===== src/rtl/bist_seq_pkg.sv =====
// ---------------------------------------------------------------------------
// bist_seq_pkg
//  Shared definitions for the BIST run controller of the bus-invert
//  encode/decode test datapath: the controller state encoding, the number of
//  pipeline stages and the bit position of each stage in the enable chain.
// ---------------------------------------------------------------------------
package bist_seq_pkg;

   // Run controller states.
   typedef enum logic [2:0] {
      IDLE  = 3'd0,
      FILL  = 3'd1,
      RUN   = 3'd2,
      DRAIN = 3'd3,
      DONE  = 3'd4
   } state_t;

   // Number of datapath stages driven by the enable chain.
   localparam int N_STAGES = 5;

   // Bit index of each stage inside the enable chain.
   localparam int STG_GEN = 0;   // vector generator
   localparam int STG_ENC = 1;   // bus-invert encoder
   localparam int STG_BUS = 2;   // bus model
   localparam int STG_DEC = 3;   // decoder
   localparam int STG_CMP = 4;   // comparator and transition counter

endpackage


===== src/rtl/bist_sequencer_if.sv =====
// ---------------------------------------------------------------------------
// bist_sequencer_if
//  Control/status bundle between the BIST run controller and its environment.
//  Parameters:
//   VEC_W  width of first_err_idx
//   ERR_W  width of err_cnt
//  Signals:
//   start, abort, isequal         environment -> controller
//   en_gen_data .. en_trans_count stage enables, controller -> datapath
//   en_gen_err                    reserved, constant 0
//   done, busy                    run status
//   err_cnt, first_err_idx        run result
//  Modports:
//   slave   the controller (bist_sequencer)
//   master  the environment that starts runs and supplies comparator results
// ---------------------------------------------------------------------------
interface bist_sequencer_if #(
   parameter int VEC_W = 11,
   parameter int ERR_W = 16
);
   logic             start;
   logic             abort;
   logic             isequal;
   logic             en_gen_data;
   logic             en_enc;
   logic             en_bus;
   logic             en_dec;
   logic             en_k_comp;
   logic             en_trans_count;
   logic             en_gen_err;
   logic             done;
   logic             busy;
   logic [ERR_W-1:0] err_cnt;
   logic [VEC_W-1:0] first_err_idx;

   modport slave (
      input  start, abort, isequal,
      output en_gen_data, en_enc, en_bus, en_dec, en_k_comp, en_trans_count,
             en_gen_err, done, busy, err_cnt, first_err_idx
   );

   modport master (
      output start, abort, isequal,
      input  en_gen_data, en_enc, en_bus, en_dec, en_k_comp, en_trans_count,
             en_gen_err, done, busy, err_cnt, first_err_idx
   );
endinterface


===== src/rtl/bist_en_shifter.sv =====
// ---------------------------------------------------------------------------
// bist_en_shifter
//  Stage-enable shift chain. Every clock the chain shifts one place towards
//  the last stage and fill_bit enters at stage 0, so a run of ones ramps the
//  stages up one cycle apart and a run of zeros drains them in the same order.
//  Ports:
//   clk       in   1  clock, rising edge
//   rst       in   1  asynchronous active-high reset, clears the chain
//   fill_bit  in   1  value shifted into stage 0
//   en_vec    out  N  registered stage enables, bit 0 = first stage
//   all_on    out  1  every stage currently enabled
//   all_off   out  1  no stage currently enabled
// ---------------------------------------------------------------------------
module bist_en_shifter
   import bist_seq_pkg::*;
#(
   parameter int N = N_STAGES
) (
   input  logic         clk,
   input  logic         rst,
   input  logic         fill_bit,
   output logic [N-1:0] en_vec,
   output logic         all_on,
   output logic         all_off
);

   logic [N-1:0] en_vec_r;

   // Shift chain register.
   always_ff @(posedge clk or posedge rst) begin
      if (rst) begin
         en_vec_r <= {N{1'b0}};
      end else begin
         en_vec_r <= {en_vec_r[N-2:0], fill_bit};
      end
   end

   assign en_vec  = en_vec_r;
   assign all_on  = &en_vec_r;
   assign all_off = ~|en_vec_r;

endmodule


===== src/rtl/bist_sequencer.sv =====
// ---------------------------------------------------------------------------
// bist_sequencer
//  Run controller for the bus-invert encode/decode test datapath. A run ramps
//  the five stage enables one cycle apart, issues N_VECTORS vectors, drains
//  the pipeline in the same order, pulses done and reports the number of
//  comparator mismatches and the index of the first one.
//  Parameters:
//   N_VECTORS  vectors per run, must be >= N_STAGES
//   VEC_W      width of vector/check counters, 2**VEC_W > N_VECTORS
//   ERR_W      mismatch counter width, saturates at all-ones
//  Ports:
//   clk   in  clock, rising edge
//   rst   in  asynchronous active-high reset (shared with the datapath)
//   bus   bist_sequencer_if.slave: start/abort/isequal in; stage enables,
//         done, busy, err_cnt, first_err_idx out (all registered)
//  Configuration:
//   BIST_STOP_ON_ERR_EN  when defined, the first mismatch seen while vectors
//                        are still being issued stops issuing (like abort);
//                        checks already in flight are still counted.
// ---------------------------------------------------------------------------
module bist_sequencer
   import bist_seq_pkg::*;
#(
   parameter int N_VECTORS = 2000,
   parameter int VEC_W     = 11,
   parameter int ERR_W     = 16
) (
   input  logic            clk,
   input  logic            rst,
   bist_sequencer_if.slave bus
);

   localparam logic [VEC_W-1:0] LAST_VEC = VEC_W'(N_VECTORS - 1);
   localparam logic [VEC_W-1:0] IDX_NONE = {VEC_W{1'b1}};
   localparam logic [VEC_W-1:0] VEC_ONE  = {{(VEC_W-1){1'b0}}, 1'b1};
   localparam logic [ERR_W-1:0] ERR_MAX  = {ERR_W{1'b1}};
   localparam logic [ERR_W-1:0] ERR_ONE  = {{(ERR_W-1){1'b0}}, 1'b1};

   if (N_VECTORS < N_STAGES) begin : g_bad_nvec
      $error("bist_sequencer: N_VECTORS must be >= N_STAGES");
   end
   if ((2 ** VEC_W) <= N_VECTORS) begin : g_bad_vecw
      $error("bist_sequencer: VEC_W too small for N_VECTORS");
   end

   state_t                state_r;
   state_t                state_s;
   logic                  fill_s;
   logic                  accept_s;
   logic                  last_vec_s;
   logic                  mismatch_s;
   logic                  stop_s;
   logic [N_STAGES-1:0]   en_vec_s;
   logic                  all_on_s;
   logic                  all_off_s;
   logic                  chk_valid_r;
   logic                  done_r;
   logic                  busy_r;
   logic [VEC_W-1:0]      vec_cnt_r;
   logic [VEC_W-1:0]      chk_idx_r;
   logic [VEC_W-1:0]      first_err_idx_r;
   logic [ERR_W-1:0]      err_cnt_r;

   bist_en_shifter #(.N(N_STAGES)) u_en_shifter (
      .clk      (clk),
      .rst      (rst),
      .fill_bit (fill_s),
      .en_vec   (en_vec_s),
      .all_on   (all_on_s),
      .all_off  (all_off_s)
   );

   // vec_cnt counts vectors already issued, so LAST_VEC means this shift issues the final one.
   assign last_vec_s = (vec_cnt_r == LAST_VEC);
   assign mismatch_s = chk_valid_r & ~bus.isequal;

`ifdef BIST_STOP_ON_ERR_EN
   assign stop_s = bus.abort | mismatch_s;
`else
   assign stop_s = bus.abort;
`endif

   // Next-state and fill decode; a stop request clears fill in the same cycle so no further vector enters.
   always_comb begin
      state_s  = state_r;
      fill_s   = 1'b0;
      accept_s = 1'b0;
      case (state_r)
         IDLE: begin
            if (bus.start) begin
               state_s  = FILL;
               accept_s = 1'b1;
            end else begin
               state_s  = IDLE;
            end
         end
         FILL: begin
            if (stop_s) begin
               state_s = DRAIN;
            end else begin
               fill_s = 1'b1;
               if (last_vec_s) begin
                  state_s = DRAIN;
               end else if (all_on_s) begin
                  state_s = RUN;
               end else begin
                  state_s = FILL;
               end
            end
         end
         RUN: begin
            if (stop_s) begin
               state_s = DRAIN;
            end else begin
               fill_s = 1'b1;
               if (last_vec_s) begin
                  state_s = DRAIN;
               end else begin
                  state_s = RUN;
               end
            end
         end
         DRAIN: begin
            if (all_off_s) begin
               state_s = DONE;
            end else begin
               state_s = DRAIN;
            end
         end
         DONE: begin
            state_s = IDLE;
         end
         default: begin
            state_s = IDLE;
         end
      endcase
   end

   // State register, registered status flags and the one-cycle check delay.
   always_ff @(posedge clk or posedge rst) begin
      if (rst) begin
         state_r     <= IDLE;
         done_r      <= 1'b0;
         busy_r      <= 1'b0;
         chk_valid_r <= 1'b0;
      end else begin
         state_r     <= state_s;
         done_r      <= (state_s == DONE);
         busy_r      <= (state_s != IDLE);
         chk_valid_r <= en_vec_s[STG_CMP];
      end
   end

   // Vector/check counters and the mismatch result registers.
   always_ff @(posedge clk or posedge rst) begin
      if (rst) begin
         vec_cnt_r       <= {VEC_W{1'b0}};
         chk_idx_r       <= {VEC_W{1'b0}};
         err_cnt_r       <= {ERR_W{1'b0}};
         first_err_idx_r <= IDX_NONE;
      end else if (accept_s) begin
         vec_cnt_r       <= {VEC_W{1'b0}};
         chk_idx_r       <= {VEC_W{1'b0}};
         err_cnt_r       <= {ERR_W{1'b0}};
         first_err_idx_r <= IDX_NONE;
      end else begin
         if (fill_s) begin
            vec_cnt_r <= vec_cnt_r + VEC_ONE;
         end
         if (chk_valid_r) begin
            chk_idx_r <= chk_idx_r + VEC_ONE;
         end
         if (mismatch_s) begin
            if (err_cnt_r != ERR_MAX) begin
               err_cnt_r <= err_cnt_r + ERR_ONE;
            end
            if (first_err_idx_r == IDX_NONE) begin
               first_err_idx_r <= chk_idx_r;
            end
         end
      end
   end

   assign bus.en_gen_data    = en_vec_s[STG_GEN];
   assign bus.en_enc         = en_vec_s[STG_ENC];
   assign bus.en_bus         = en_vec_s[STG_BUS];
   assign bus.en_dec         = en_vec_s[STG_DEC];
   assign bus.en_k_comp      = en_vec_s[STG_CMP];
   assign bus.en_trans_count = en_vec_s[STG_CMP];
   assign bus.en_gen_err     = 1'b0;
   assign bus.done           = done_r;
   assign bus.busy           = busy_r;
   assign bus.err_cnt        = err_cnt_r;
   assign bus.first_err_idx  = first_err_idx_r;

endmodule

===== src/flat_wrapper.sv =====
// flat-port wrapper written by rule: the top's interface ports become plain ports
module bist_sequencer_flat import bist_seq_pkg::*;
#(
   parameter int N_VECTORS = 2000,
   parameter int VEC_W     = 11,
   parameter int ERR_W     = 16
)
  (clk, rst, bus_start, bus_abort, bus_isequal, bus_en_gen_data, bus_en_enc, bus_en_bus, bus_en_dec, bus_en_k_comp, bus_en_trans_count, bus_en_gen_err, bus_done, bus_busy, bus_err_cnt, bus_first_err_idx);
  bist_sequencer_if #(.VEC_W(VEC_W), .ERR_W(ERR_W)) bus_i ();
  input  logic clk;
  input  logic rst;
  input wire logic [$bits(bus_i.start)-1:0] bus_start;
  input wire logic [$bits(bus_i.abort)-1:0] bus_abort;
  input wire logic [$bits(bus_i.isequal)-1:0] bus_isequal;
  output wire logic [$bits(bus_i.en_gen_data)-1:0] bus_en_gen_data;
  output wire logic [$bits(bus_i.en_enc)-1:0] bus_en_enc;
  output wire logic [$bits(bus_i.en_bus)-1:0] bus_en_bus;
  output wire logic [$bits(bus_i.en_dec)-1:0] bus_en_dec;
  output wire logic [$bits(bus_i.en_k_comp)-1:0] bus_en_k_comp;
  output wire logic [$bits(bus_i.en_trans_count)-1:0] bus_en_trans_count;
  output wire logic [$bits(bus_i.en_gen_err)-1:0] bus_en_gen_err;
  output wire logic [$bits(bus_i.done)-1:0] bus_done;
  output wire logic [$bits(bus_i.busy)-1:0] bus_busy;
  output wire logic [$bits(bus_i.err_cnt)-1:0] bus_err_cnt;
  output wire logic [$bits(bus_i.first_err_idx)-1:0] bus_first_err_idx;
  assign bus_i.start = bus_start;
  assign bus_i.abort = bus_abort;
  assign bus_i.isequal = bus_isequal;
  assign bus_en_gen_data = bus_i.en_gen_data;
  assign bus_en_enc = bus_i.en_enc;
  assign bus_en_bus = bus_i.en_bus;
  assign bus_en_dec = bus_i.en_dec;
  assign bus_en_k_comp = bus_i.en_k_comp;
  assign bus_en_trans_count = bus_i.en_trans_count;
  assign bus_en_gen_err = bus_i.en_gen_err;
  assign bus_done = bus_i.done;
  assign bus_busy = bus_i.busy;
  assign bus_err_cnt = bus_i.err_cnt;
  assign bus_first_err_idx = bus_i.first_err_idx;
  bist_sequencer #(.N_VECTORS(N_VECTORS), .VEC_W(VEC_W), .ERR_W(ERR_W)) u_core (.clk(clk), .rst(rst), .bus(bus_i));
endmodule

===== config.mk =====
export PLATFORM = ihp-sg13g2
export DESIGN_NAME = bist_sequencer_flat
export DESIGN_NICKNAME = d
export VERILOG_FILES = /design/src/rtl/bist_seq_pkg.sv /design/src/rtl/bist_sequencer_if.sv /design/src/rtl/bist_en_shifter.sv /design/src/rtl/bist_sequencer.sv /design/src/flat_wrapper.sv
export SDC_FILE = /design/constraint.sdc
export NUM_CORES = 1
export LEC_CHECK = 0
export ABC_AREA = 1
export BUFFER_PORTS_ARGS = -buffer_cell sg13g2_buf_2
export CAP_MARGIN = 20
export CELL_PAD_IN_SITES_DETAIL_PLACEMENT = 0
export CELL_PAD_IN_SITES_GLOBAL_PLACEMENT = 2
export CORE_MARGIN = 20
export CORE_UTILIZATION = 37
export CTS_CLUSTER_SIZE = 8
export DETAILED_ROUTE_END_ITERATION = 16
export PLACE_DENSITY_LB_ADDON = 0.1
export SLEW_MARGIN = 20
export SYNTH_ARGS = -nofsm -noshare
export SYNTH_HDL_FRONTEND = slang
export SYNTH_SLANG_ARGS = --single-unit
export TNS_END_PERCENT = 5

===== constraint.sdc =====
create_clock -name clk -period 2.3 [get_ports clk]
set_clock_uncertainty 0.2 [all_clocks]
set_input_delay 0.115 -clock clk [delete_from_list [all_inputs] [get_ports clk]]
set_output_delay 0.115 -clock clk [all_outputs]
set_load 0.02 [all_outputs]

# --- Word level (Yosys, flattened, before mapping) ---
# Index checks and enable logic that the tools add are counted.
word_totals:
  out_inout_bits: 36
  register_bits: 60
classes:
  bitwise_logic: 2
  n_addsub: 3
  n_reduce_logical: 12
  muxes: 22
  eq_ne: 7
op_table:
  columns: ["op", "n"]
  rows:
  - ["2-to-1 mux 11 bit", 7]
  - ["2-to-1 mux 16 bit", 3]
  - ["adder 11 x 1 -> 11 bit (second input constant)", 2]
  - ["== test 11 bit (second input constant)", 2]
  - ["adder 16 x 1 -> 16 bit (second input constant)", 1]
  - ["inequality test 16 bit (second input constant)", 1]
  - ["2-to-1 mux 3 bit", 4]
  - ["case mux 3 bit (4 select lines)", 1]
  - ["nonzero test 2 bit", 5]
  - ["== test 3 x 2 -> 1 bit (second input constant)", 2]
  - ["2-to-1 mux 1 bit", 6]
  - ["AND reduction 5 bit", 1]
  - ["OR reduction 5 bit", 1]
  - ["AND reduction 2 bit", 2]
  - ["== test 3 x 1 -> 1 bit (second input constant)", 1]
  - ["== test 3 bit (second input constant)", 1]
  - ["logical NOT 3 bit", 1]
  - ["nonzero test 3 bit", 1]
  - ["2-to-1 mux 2 bit", 1]
  - ["OR reduction 2 bit", 1]
  - ["bitwise AND 1 bit", 1]
  - ["NOT 1 bit", 1]

# --- Longest topological paths before layout ---
# Gate-level depths: netlist (run 1).
logic_depth:
  depth_word: 6
  depth_mapped: 14
  ltp_nobuf: 14

# --- By module ---
# A second synthesis (run 1) with hierarchy kept.
unflattened:
  cells_unflattened: 323
  area_unflattened_um2: 5076.7
modules_own_cells:
  columns: ["module", "seq_area_each_um2", "area_each_um2", "n_inst", "cells_each"]
  rows:
  - ["bist_sequencer", 2645.4, 4751.9, 1, 309]
  - ["bist_en_shifter", 244.9, 324.8, 1, 14]

# --- Worst setup path after synthesis (run 1) ---
# OpenSTA, ideal clock, no wires.
synth_timing:
  path_kind: "register -> register"
  from: "reg u_core.err_cnt_r[0] (netlist: u_core.bus.err_cnt[0])"
  to: "reg u_core.err_cnt_r[3] (netlist: u_core.bus.err_cnt[3])"
  synth_period_minus_slack_ns: 1.937
  arrival_time_ns: 1.619
  setup_slack_ns: 0.363
  n_path_buf: 1
  path_stages_with_launch: 12
  required_time_ns: 1.982
  cell_sequence: "dfrbpq_1 nand2_2 nor3_2 nand4_1 nor3_2 nand4_1 nor3_2 nand3_1 nand2_2 buf_8 nand3_1 nand2_1"
synth_via:
  elab_chain_cells: 4
  elab_cells_between_ends: 7
  classes_between: "1 x add/sub; 1 x eq/ne; 3 x mux; 2 x reduce/logical"
synth_rtl:
  columns: ["item", "line", "source"]
  rows:
  - ["start, declared", "bist_sequencer.sv:62", "logic [ERR_W-1:0] err_cnt_r;"]
  - ["start signal, assigned", "bist_sequencer.sv:159", "err_cnt_r <= {ERR_W{1'b0}};"]
  - ["start signal, assigned", "bist_sequencer.sv:164", "err_cnt_r <= {ERR_W{1'b0}};"]
  - ["start signal, assigned", "bist_sequencer.sv:175", "err_cnt_r <= err_cnt_r + ERR_ONE;"]
  - ["adder 16 x 1 -> 16 bit", "bist_sequencer.sv:175", null]
  - ["2-to-1 mux 16 bit", "bist_sequencer.sv:174", "if (err_cnt_r != ERR_MAX) begin"]
  - ["2-to-1 mux 16 bit", "bist_sequencer.sv:173", "if (mismatch_s) begin"]
  - ["2-to-1 mux 16 bit", "bist_sequencer.sv:161", "end else if (accept_s) begin"]
# Several ways; a longest one is shown, not always the timed one. The select of a mux whose other input is x is not followed.
# A chain may end at the register's enable or synchronous reset.

# --- Worst setup path after layout (run 1) ---
layout_timing:
  from: "reg u_core.err_cnt_r[0] (netlist: u_core.bus.err_cnt[0])"
  to: "reg u_core.err_cnt_r[6] (netlist: u_core.bus.err_cnt[6])"
# Same word-level chain as after synthesis.

==> results of run 1 <==
-- metrics by stage --
stage / util / cells
finish: 0.4536 / 406
detailed placement: 0.4157 / 377
floorplan: - / 324
global route: 0.4536 / 406
CTS: 0.4512 / 402
global placement: 0.4157 / 377
-- sequential cells by signal, indices dropped and copies added, names as in the netlist --
| name | flops |
|---|---|
| u_core.bus.busy | 1 |
| u_core.bus.done | 1 |
| u_core.bus.err_cnt | 16 |
| u_core.bus.first_err_idx | 11 |
| u_core.chk_idx_r | 11 |
| u_core.chk_valid_r | 1 |
| u_core.state_r | 2 |
| u_core.u_en_shifter.en_vec | 5 |
| u_core.vec_cnt_r | 11 |
-- cell type report --
class / count / area [um2]
fill: 821 / 7198
sequential: 59 / 2890
multi-input combinational: 204 / 1773
timing repair buffer: 69 / 607.8
clock buffer: 17 / 391.9
inverter: 51 / 277.6
clock inverter: 5 / 27.22
tie: 1 / 7.258
-- cell usage after synthesis (all sizes together) --
master / number / area (um2)
a21oi: 12 / 108.9
a22oi: 1 / 10.85
and2: 3 / 27.22
and3: 1 / 12.70
buf: 9 / 83.46
dfrbpq: 59 / 2890
inv: 51 / 277.6
nand2: 55 / 410.1
nand2b: 5 / 45.36
nand3: 24 / 217.7
nand3b: 3 / 38.10
nand4: 12 / 130.6
nor2: 38 / 275.8
nor2b: 3 / 27.22
nor3: 27 / 266.7
nor4: 2 / 21.77
o21ai: 14 / 127.0
or2: 1 / 9.072
tielo: 1 / 7.258
xnor2: 2 / 29.03
xor2: 1 / 14.52
-- power by group through the flow --
| stage | clock network, uW | logic [uW] | registers, uW |
|---|---|---|---|
| 2_1_floorplan | 0 | 380 | 1850 |
| 3_3_place_gp | 0 | 629 | 1820 |
| 3_5_place_dp | 0 | 631 | 1830 |
| 4_1_cts | 843 | 639 | 1820 |
| 5_1_grt | 891 | 713 | 1840 |
| 6_report | 821 | 619 | 1820 |
-- cells in the final DEF, fill, tap and decap left out --
master | synthesis | final
tielo | 1 | 1
nand4_1 | 12 | 12
xor2_1 | 1 | 1
a21oi_1 | 12 | 12
buf_1 | 7 | 25
buf_4 | 0 | 2
dlygate4sd3_1 | 0 | 3
nor3_2 | 3 | 3
nor4_1 | 2 | 2
nand2b_1 | 5 | 5
buf_8 | 1 | 16
nand2_1 | 52 | 52
xnor2_1 | 2 | 2
nor3_1 | 24 | 24
nor2b_1 | 3 | 3
nand3_1 | 24 | 24
dfrbpq_1 | 59 | 59
a22oi_1 | 1 | 1
and2_1 | 3 | 3
inv_1 | 51 | 56
o21ai_1 | 14 | 14
nand2_2 | 3 | 3
nand3b_1 | 3 | 3
or2_1 | 1 | 1
nor2_1 | 38 | 38
buf_2 | 1 | 40
and3_1 | 1 | 1
-- cells by family after synthesis --
kind of cell	share of synthesized area
buffers and inverters	0.07176
and+or+nand+nor	0.2946
other	0.001442
xor gates and xnor gates	0.008655
AOI/OAI and AO/OA	0.04904
DFF	0.5745
-- metal layers --
layer   up-vias  track usage  share of wire
Metal1     1256            -              -
Metal5        -            0              0
Metal2      990       0.1436           0.54
Metal4        0     0.001703          0.019
Metal3       27      0.08558           0.44
-- worst max-delay path: stages, from the launching register on --
cell	delay, ns
dfrbpq_1	0.24
nand2_2	0.09
nor3_2	0.13
nand4_1	0.20
nor3_2	0.15
nand4_1	0.19
nor3_2	0.15
nand3_1	0.15
buf_2	0.14
buf_1	0.13
a21oi_1	0.08
nor2b_1	0.10
-- worst max path at each step --
stage                                     start               endpoint  slack, ns  depth (start not counted)
after floorplan           u_core.bus.err_cnt[0]  u_core.bus.err_cnt[3]       0.36                         11
after global placement    u_core.bus.err_cnt[0]  u_core.bus.err_cnt[6]       0.34                         11
after detailed placement  u_core.bus.err_cnt[0]  u_core.bus.err_cnt[6]       0.26                         11
after CTS                 u_core.bus.err_cnt[0]  u_core.bus.err_cnt[6]       0.24                         11
after global routing      u_core.bus.err_cnt[0]  u_core.bus.err_cnt[6]     -0.003                         11
final                     u_core.bus.err_cnt[0]  u_core.bus.err_cnt[6]       0.22                         11
-- what timing repair did --
item / in CTS / in global routing
setup buffers: 0 / 4
endpoints found under the hold margin: 13 / 0
hold buffers: 3 / 0
resized for setup: 0 / 1
endpoints found under the setup margin: 0 / 1
==> key figures, run 1 <==
Run status
  – Status: finished, violations left
  – Failing checks: max-fanout violations

Placement
  – I/O Buffers: 39
  – Dpl hpwl: between 6000 and 7000 um
  – Pre-CTS setup slack: ~0.26 ns
  – Routability cong.: roughly 0.49
  – Placed cell areas: 0.005476 mm2

Global routing
  – First-pass GRT wire length: 15260 um
  – GRT Resource Usage Total: 0.05596
  – Initial antenna violation count: 0
  – GRT Residual Overflow: 0
  – Vias in the first global route: 2500
  – Largest net degree at the start of global routing: 17

Routing
  – Wire length on Metal3: 3945 um
  – Pre-antenna DRT Iters: 4
  – Drc violations: 0
  – Drt total wl: 9015 um
  – Vias per cell: 5.599
  – Vias: 2273
  – WL Metal4: 170 um
  – Routed Antenna Nets: 0
  – Wire per inst: about 22 um
  – Initial DRC count: 60
  – Metal2 wire length: 4899 um

Power and ir drop
  – Max VDD drop: 7.326 mV
  – Comb power frac: 0.190
  – Leak pwr: 0.4729 uW
  – Cell Pwr Density: 544.9 mW/mm2
  – Seq pwr share: 0.558
  – Switching Share: 0.2379
  – Power Internal: 2480 uW
  – Switch Pwr: 774.6 uW
  – Clock power frac: 0.252
  – Power Total: 3255 uW

Run
  – Max Cap Viol: 0

Timing
  – Min Clock Period, post-route: 2.075 ns
  – Worst-Margin Slew: 0.3128 ns
  – Setup ws final: 0.2249 ns
  – Slew Limit Fails: 0
  – Worst rel slew slack: 0.8753
  – Setup TNS: 0 ns
  – Setup violators final: 0
  – Max Fclk: 481.9 MHz
  – Max-fanout violation count: 1
  – Min Hold Slack: roughly 0.0056 ns
  – Period utilization: 0.9022
  – Fin. Hold Viols: 0

Final layout
  – Nets: slightly above 400
  – Diodes inserted: 0
  – Layout area overhead: 18.75%
  – Final instance area: 0.005975 mm2
  – Share of layout cells above drive strength 1: 0.1576

Worst setup path
  – Reg2reg start: u_core.bus.err_cnt[0]
  – RR Endpoint: u_core.bus.err_cnt[6]
  – R2R depth: 11
  – Critical path type: reg2reg
  – Register-to-register setup slack: 0.22 ns
  – Worst setup EP type: flop
  – CP arrival: 2.09 ns
  – Crit Path Max Fanout: 7
  – Crit path required time: 2.31 ns
  – Critical Path Source Type: flop

Synth
  – Synthesized Nets: 329
  – Sequential fraction of the synthesis area: 0.5745
  – Distinct cells, synth: 25
  – Mapped Cells: between 300 and 400
  – Mapped Area: about 0.0050 mm2
  – Yosys warnings: 1
  – Avg Cell Area, Syn: 15.53 um2
  – Yosys reg bits: around 60

CTS
  – Clock slew at reported path FFs: 0.03 ns
  – Num CTS Buffers: 17
  – CTS tree: done
  – Root buffer cell: buf_4
  – # H-tree levels: 4
  – Clock Latency Late Sink: 0.33 ns
  – Max clock buf depth: 2
  – CTS Sinks: around 60

Worst hold path
  – Hold Path Cell Cnt: 5
  – Worst Hold End: u_core.vec_cnt_r[10]
  – Min-delay worst type: in2reg
  – Origin of the worst min-delay path: bus_start

Die
  – Die X: 156.6 um
  – Die Area: between 0.02 and 0.025 mm2
  – IO Count: 41
  – # Taps: 0
  – Die Ht: 156.6 um
  – Core area: 0.01317 mm2
  – Cell Rows: 30
  – Initial Utilization: 0.3820
Power figures use the tool's default switching activity.
==> run 2: changes to the inputs <==
Settings changed: RECOVER_POWER set to 100.
==> key figures, run 2 (same netlist as run 1, synthesis figures left out) <==
Die
  – Die X: 156.6 um (unchanged)
  – Die Ht: 156.6 um (unchanged)
  – # Taps: 0 (unchanged)
  – IO Count: 41 (unchanged)
  – Cell Rows: 30 (unchanged)
  – Core area: 0.01317 mm2 (unchanged)
  – Die Area: 0.02453 mm2 (unchanged)
  – Initial Utilization: 0.3820 (unchanged)

Routing
  – Vias per cell: 5.616 (was 5.599)
  – Wire per inst: 22.09 um (was 22.20 um)
  – Drt total wl: 8968 um (was 9015 um)
  – Vias: 2280 (was 2273)
  – Pre-antenna DRT Iters: 4 (unchanged)
  – Metal2 wire length: 4909 um (was 4899 um)
  – Initial DRC count: 67 (was 60)
  – Routed Antenna Nets: 0 (unchanged)
  – Drc violations: 0 (unchanged)
  – WL Metal4: 111 um (was 170 um)
  – Wire length on Metal3: 3945 um (unchanged)

CTS
  – # H-tree levels: 4 (unchanged)
  – CTS Sinks: 59 (unchanged)
  – Num CTS Buffers: 17 (unchanged)
  – CTS tree: done (unchanged)
  – Clock Latency Late Sink: 0.33 ns (about the same)
  – Max clock buf depth: 2 (unchanged)
  – Root buffer cell: buf_4 (unchanged)
  – Clock slew at reported path FFs: 0.03 ns (about the same)

Placement
  – I/O Buffers: 39 (unchanged)
  – Routability cong.: 0.4932 (unchanged)
  – Dpl cells: 377 (unchanged)
  – Pre-CTS setup slack: 0.2563 ns (unchanged)
  – Dpl hpwl: 6800 um (unchanged)

Final layout
  – Layout area overhead: 17.27% (was 18.75%)
  – Commonest non-fill, non-tap cells in the layout: 61 x buf_1, 59 x dfrbpq_1, 56 x inv_1 (was 59 x dfrbpq_1, 56 x inv_1, 52 x nand2_1)
  – Largest register FFs: 16 (unchanged)
  – Final instance count without filler cells: 406 (unchanged)
  – Diodes inserted: 0 (unchanged)
  – Nets: 408 (unchanged)
  – Share of layout cells above drive strength 1: 0.06650 (was 0.1576)
  – Most common cell after layout, fill and taps aside: buf_1 (was dfrbpq_1)

Run status
  – Status: finished, violations left (unchanged)
  – Failing checks: max-fanout violations (unchanged)

Timing
  – Period utilization: 0.8918 (was 0.9022)
  – Min Clock Period, post-route: 2.051 ns (was 2.075 ns)
  – Fin. Hold Viols: 0 (unchanged)
  – Setup TNS: 0 ns (unchanged)
  – RSZ-0062 raised after global routing: no
  – Worst rel slew slack: 0.8748 (was 0.8753)
  – Setup ws final: 0.2488 ns (was 0.2249 ns)
  – Worst-Margin Slew: 0.3139 ns (was 0.3128 ns)
  – Setup violators final: 0 (unchanged)
  – Slew Limit Fails: 0 (unchanged)
  – Max Fclk: 487.5 MHz (was 481.9 MHz)
  – Min Hold Slack: 0.004855 ns (was 0.005632 ns)
  – Max-fanout violation count: 1 (unchanged)

Power and ir drop
  – Leak pwr: 0.4727 uW (was 0.4729 uW)
  – Max VDD drop: 7.309 mV (was 7.326 mV)
  – Cell Pwr Density: 546.1 mW/mm2 (was 544.9 mW/mm2)
  – Power Total: 3222 uW (was 3255 uW)

Global routing
  – GR Util Metal2: 0.1436 (unchanged)
  – Vias in the first global route: 2500 (unchanged)
  – Metal3 usage: 0.08558 (unchanged)
  – GRT Resource Usage Total: 0.05596 (unchanged)
  – Gr busiest metal: Metal2 (unchanged)
  – First-pass GRT wire length: 15260 um (unchanged)
  – Largest net degree at the start of global routing: 17 (unchanged)
  – Initial antenna violation count: 0 (unchanged)
  – GR Layer Usage Metal4: 0.001703 (unchanged)
  – GRT Residual Overflow: 0 (unchanged)

Worst setup path
  – CP arrival: 2.06 ns (was 2.09 ns)
  – Worst setup EP type: flop (unchanged)
  – Crit path required time: 2.31 ns (about the same)
  – Critical path type: reg2reg (unchanged)
  – Crit Path Max Fanout: 7 (unchanged)
  – Critical Path Source Type: flop (unchanged)

Run
  – Max Cap Viol: 0 (unchanged)

Worst hold path
  – Min-delay worst type: in2reg (unchanged)
==> run 2: layer usage <==
layer | vias to the layer above | part of all wire
Metal1 | 1256 | -
Metal2 | 1004 | 0.55
Metal3 | 18 | 0.44
Metal4 | 2 | 0.012
Metal5 | - | 0.00022
==> run 2: final timing paths <==
kind                                                from                            end  cells past startpoint  slack [ns]
max                                u_core.bus.err_cnt[0]          u_core.bus.err_cnt[6]                     11        0.25
min                                            bus_start           u_core.vec_cnt_r[10]                      5       0.005
max reg2reg                        u_core.bus.err_cnt[0]          u_core.bus.err_cnt[6]                     11        0.25
min reg2reg                u_core.u_en_shifter.en_vec[0]  u_core.u_en_shifter.en_vec[1]                      0        0.02
max in group asynchronous                            rst    u_core.bus.first_err_idx[7]                      6        0.99
min in group asynchronous                            rst            u_core.vec_cnt_r[9]                      3        0.27
==> run 2: cell type report <==
class | count | area, um2
clock buffer | 17 | 391.9
clock inverter | 5 | 27.22
timing repair buffer | 69 | 537.1
sequential | 59 | 2890
inverter | 51 | 277.6
multi-input combinational | 204 | 1769
tie | 1 | 7.258
fill | 836 | 7272
==> run 2: metrics by stage <==
step                        util  instance area (um2)
final                     0.4479                 5900
after global routing      0.4479                 5900
after CTS                 0.4512                 5944
after detailed placement  0.4157                 5476
after global placement    0.4157                 5476
after floorplan                -                 5031
==> run 2: power breakdown <==
| part | switching (uW) | internal, uW |
|---|---|---|
| Combinational | 389 | 199 |
| Sequential | 88.7 | 1720 |
| Clock | 293 | 529 |
| Total | 771 | 2450 |
==> run 2: worst max-delay path, cell delays in order (launching register included) <==
cell,delay [ns]
dfrbpq_1,0.23
nand2_2,0.09
nor3_2,0.13
nand4_1,0.20
nor3_2,0.15
nand4_1,0.19
nor3_2,0.15
nand3_1,0.13
buf_2,0.14
buf_1,0.13
a21oi_1,0.08
nor2b_1,0.10
==> run 2: repair_timing <==
action                                  CTS  global route
hold endpoints to repair                 13             0
setup buffers                             0             4
resized for setup                         0             1
endpoints found under the setup margin    0             1
hold buffers                              3             0
==> run 3: changes to the inputs <==
Settings changed: ABC_AREA 1 to not set, CORE_UTILIZATION 37 to 39.
==> key figures, run 3 <==
Timing
  – Max-fanout violation count: 1 (unchanged)
  – Fin. Hold Viols: 0 (unchanged)
  – Min Clock Period, post-route: 1.536 ns (was 2.051 ns)
  – Worst-Margin Slew: 0.3822 ns (was 0.3139 ns)
  – Setup violators final: 0 (unchanged)
  – Min Hold Slack: 0.03077 ns (was 0.004855 ns)
  – Period utilization: 0.6677 (was 0.8918)
  – Worst rel slew slack: 0.8476 (was 0.8748)
  – RSZ-0062 raised after global routing: no (unchanged)
  – Max Fclk: 651.2 MHz (was 487.5 MHz)
  – Slew Limit Fails: 0 (unchanged)
  – Setup TNS: 0 ns (unchanged)

Routing
  – Metal2 wire length: 4764 um (was 4909 um)
  – Wire length on Metal3: 3521 um (was 3945 um)
  – WL Metal4: 59 um (was 111 um)
  – Vias per cell: 5.861 (was 5.616)
  – Vias: 2063 (was 2280)
  – Drt total wl: 8345 um (was 8968 um)
  – Routed Antenna Nets: 0 (unchanged)
  – Drc violations: 0 (unchanged)
  – Wire per inst: 23.71 um (was 22.09 um)
  – Initial DRC count: 132 (was 67)
  – Pre-antenna DRT Iters: 4 (unchanged)

CTS
  – Root buffer cell: buf_4 (unchanged)
  – Num CTS Buffers: 17 (unchanged)
  – CTS Sinks: 59 (unchanged)
  – CTS tree: done (unchanged)
  – Clock Latency Late Sink: 0.33 ns (about the same)
  – # H-tree levels: 4 (unchanged)
  – Clock slew at reported path FFs: 0.03 ns (about the same)
  – Max clock buf depth: 2 (unchanged)

Global routing
  – GRT Resource Usage Total: 0.05070 (was 0.05596)
  – GRT Residual Overflow: 0 (unchanged)
  – First-pass GRT wire length: 13340 um (was 15260 um)
  – Initial antenna violation count: 0 (unchanged)
  – Vias in the first global route: 2121 (was 2500)
  – Largest net degree at the start of global routing: 17 (unchanged)

Synth
  – Synth top area share: 0.5772 (was 0.5745)
  – Most frequent cells after synthesis: 59 x dfrbpq_1, 37 x nor2_1, 18 x inv_1, 17 x o21ai_1, 17 x xor2_1 (was 59 x dfrbpq_1, 52 x nand2_1, 51 x inv_1, 38 x nor2_1)
  – Distinct cells, synth: 27 (was 25)
  – Mapped Area: 0.005008 mm2 (was 0.005031 mm2)
  – Yosys warnings: 1 (unchanged)
  – Sequential fraction of the synthesis area: 0.5772 (was 0.5745)
  – Ys flop type: dfrbpq_1 (unchanged)
  – Yosys reg bits: 59 (unchanged)
  – Mapped Cells: 276 (was 324)
  – Largest cells by area after synthesis: dfrbpq_1 58%, nor2_1 5.4%, xor2_1 4.9%, o21ai_1 3.1%, nand4_1 2.6% (was dfrbpq_1 57%, nand2_1 7.5%, inv_1 5.5%, nor2_1 5.5%, nand3_1 4.3%)
  – Most frequent cell after synthesis: dfrbpq_1 (unchanged)
  – Area leader, netlist: dfrbpq_1 (unchanged)
  – Avg Cell Area, Syn: 18.14 um2 (was 15.53 um2)
  – Synthesized Nets: 281 (was 329)

Final layout
  – Register area: 0.002890 mm2 (unchanged)
  – Nets: 354 (was 408)
  – Diodes inserted: 0 (unchanged)
  – Largest register FFs: 16 (unchanged)
  – Final instance count without filler cells: 352 (was 406)
  – Final instance area: 0.005831 mm2 (was 0.005900 mm2)
  – Fillcell total: 752 (was 836)
  – Layout area overhead: 16.45% (was 17.27%)
  – Most common cell after layout, fill and taps aside: dfrbpq_1 (was buf_1)
  – Commonest non-fill, non-tap cells in the layout: 59 x dfrbpq_1, 57 x buf_1, 37 x nor2_1 (was 61 x buf_1, 59 x dfrbpq_1, 56 x inv_1)
  – Multi-input logic area: 0.001901 mm2 (was 0.001769 mm2)
  – Share of layout cells above drive strength 1: 0.07102 (was 0.06650)

Worst setup path
  – Reg2reg start: u_core.state_r[0] (was u_core.bus.err_cnt[0])
  – R2R depth: 5 (was 11)
  – Worst setup EP type: flop (unchanged)
  – Crit path required time: 2.31 ns (about the same)
  – Register-to-register setup slack: 0.76 ns (was 0.25 ns)
  – CP arrival: 1.55 ns (was 2.06 ns)
  – RR Endpoint: u_core.vec_cnt_r[6] (was u_core.bus.err_cnt[6])
  – Critical path type: reg2reg (unchanged)
  – Critical Path Source Type: flop (unchanged)
  – Crit Path Max Fanout: 8 (was 7)

Run
  – Max Cap Viol: 0 (unchanged)

Run status
  – Status: finished, violations left (unchanged)
  – Failing checks: max-fanout violations (unchanged)

Power and ir drop
  – Power Internal: 2482 uW (was 2451 uW)
  – Power Total: 3222 uW (about the same)
  – Clock power frac: 0.254 (was 0.255)
  – Cell Pwr Density: 552.5 mW/mm2 (was 546.1 mW/mm2)
  – Max VDD drop: 4.929 mV (was 7.309 mV)
  – Switching Share: 0.2297 (was 0.2391)
  – Comb power frac: 0.170 (was 0.182)
  – Seq pwr share: 0.576 (was 0.562)
  – Leak pwr: 0.4326 uW (was 0.4727 uW)
  – Switch Pwr: 740.2 uW (was 770.6 uW)

Die
  – Die Ht: 153.3 um (was 156.6 um)
  – Die X: 153.3 um (was 156.6 um)
  – Initial Utilization: 0.4050 (was 0.3820)
  – Die Area: 0.02351 mm2 (was 0.02453 mm2)
  – Cell Rows: 29 (was 30)
  – IO Count: 41 (unchanged)
  – # Taps: 0 (unchanged)
  – Core area: 0.01237 mm2 (was 0.01317 mm2)

Placement
  – Dpl hpwl: 6304 um (was 6800 um)
  – Dpl cells: 326 (was 377)
  – I/O Buffers: 39 (unchanged)
  – Placed cell areas: 0.005431 mm2 (was 0.005476 mm2)
  – Routability cong.: 0.4865 (was 0.4932)

Worst hold path
  – Origin of the worst min-delay path: u_core.u_en_shifter.en_vec[3] (was bus_start)
  – Worst Hold End: u_core.u_en_shifter.en_vec[4] (was u_core.vec_cnt_r[10])
  – Min-delay worst type: reg2reg (was in2reg)
  – Hold Path Cell Cnt: 0 (was 5)
-- run 3: power by group through the flow --
stage | sequential, uW | clock [uW] | combinational [uW]
2_1_floorplan | 1870 | 0 | 364
3_3_place_gp | 1870 | 0 | 590
3_5_place_dp | 1870 | 0 | 589
4_1_cts | 1860 | 836 | 595
5_1_grt | 1880 | 876 | 622
6_report | 1850 | 819 | 549
-- run 3: final cells by class --
class	instances	area share
sequential	59	0.4956
multi-input combinational	187	0.3261
timing repair buffer	65	0.08836
clock buffer	17	0.06721
inverter	18	0.01680
clock inverter	5	0.004667
tie	1	0.001245
-- run 3: repair_timing --
action	in CTS	in global routing
resized for setup	0	0
setup buffers	0	0
hold endpoints to repair	25	0
hold buffers	4	0
-- run 3: metal layers --
layer / global-route usage / vias to the layer above / share of wire
Metal4: 0 / 0 / 0.0071
Metal5: 0 / - / 0
Metal1: - / 1128 / -
Metal2: 0.1342 / 918 / 0.57
Metal3: 0.07570 / 17 / 0.42
-- run 3: worst max-delay path, cell delays in order (launching register included) --
cell and delay [ns]:
dfrbpq_1 0.24, nor4_2 0.37, buf_1 0.25, buf_1 0.19
nand3b_1 0.11, o21ai_1 0.05
-- run 3: how the worst max path moves through the flow --
stage                 startpoint                  end  slack (ns)
2_1_floorplan                rst      u_core.bus.busy        0.74
3_3_place_gp   u_core.state_r[0]  u_core.vec_cnt_r[6]        0.77
3_5_place_dp   u_core.state_r[0]  u_core.vec_cnt_r[6]        0.76
4_1_cts        u_core.state_r[0]  u_core.vec_cnt_r[6]        0.76
5_1_grt        u_core.state_r[0]  u_core.vec_cnt_r[6]        0.60
6_report       u_core.state_r[0]  u_core.vec_cnt_r[6]        0.76
-- run 3: metrics by stage --
| step | utilization | setup slack [ns] |
|---|---|---|
| final | 0.4716 | 0.7643 |
| after global routing | 0.4716 | 0.5975 |
| after CTS | 0.4784 | 0.7609 |
| after detailed placement | 0.4392 | 0.7618 |
| after global placement | 0.4392 | 0.7712 |
| after floorplan | - | 0.7423 |
-- run 3: cell families (layout without fill, tap and decap cells) --
family,Yosys count,count (layout),synth area share
mux,2,2,0.007246
simple gates,130,130,0.2482
xor+xnor,26,26,0.07536
compound gates,29,29,0.05254
buf+inv,29,105,0.03804
other cells,1,1,0.001449
flops,59,59,0.5772
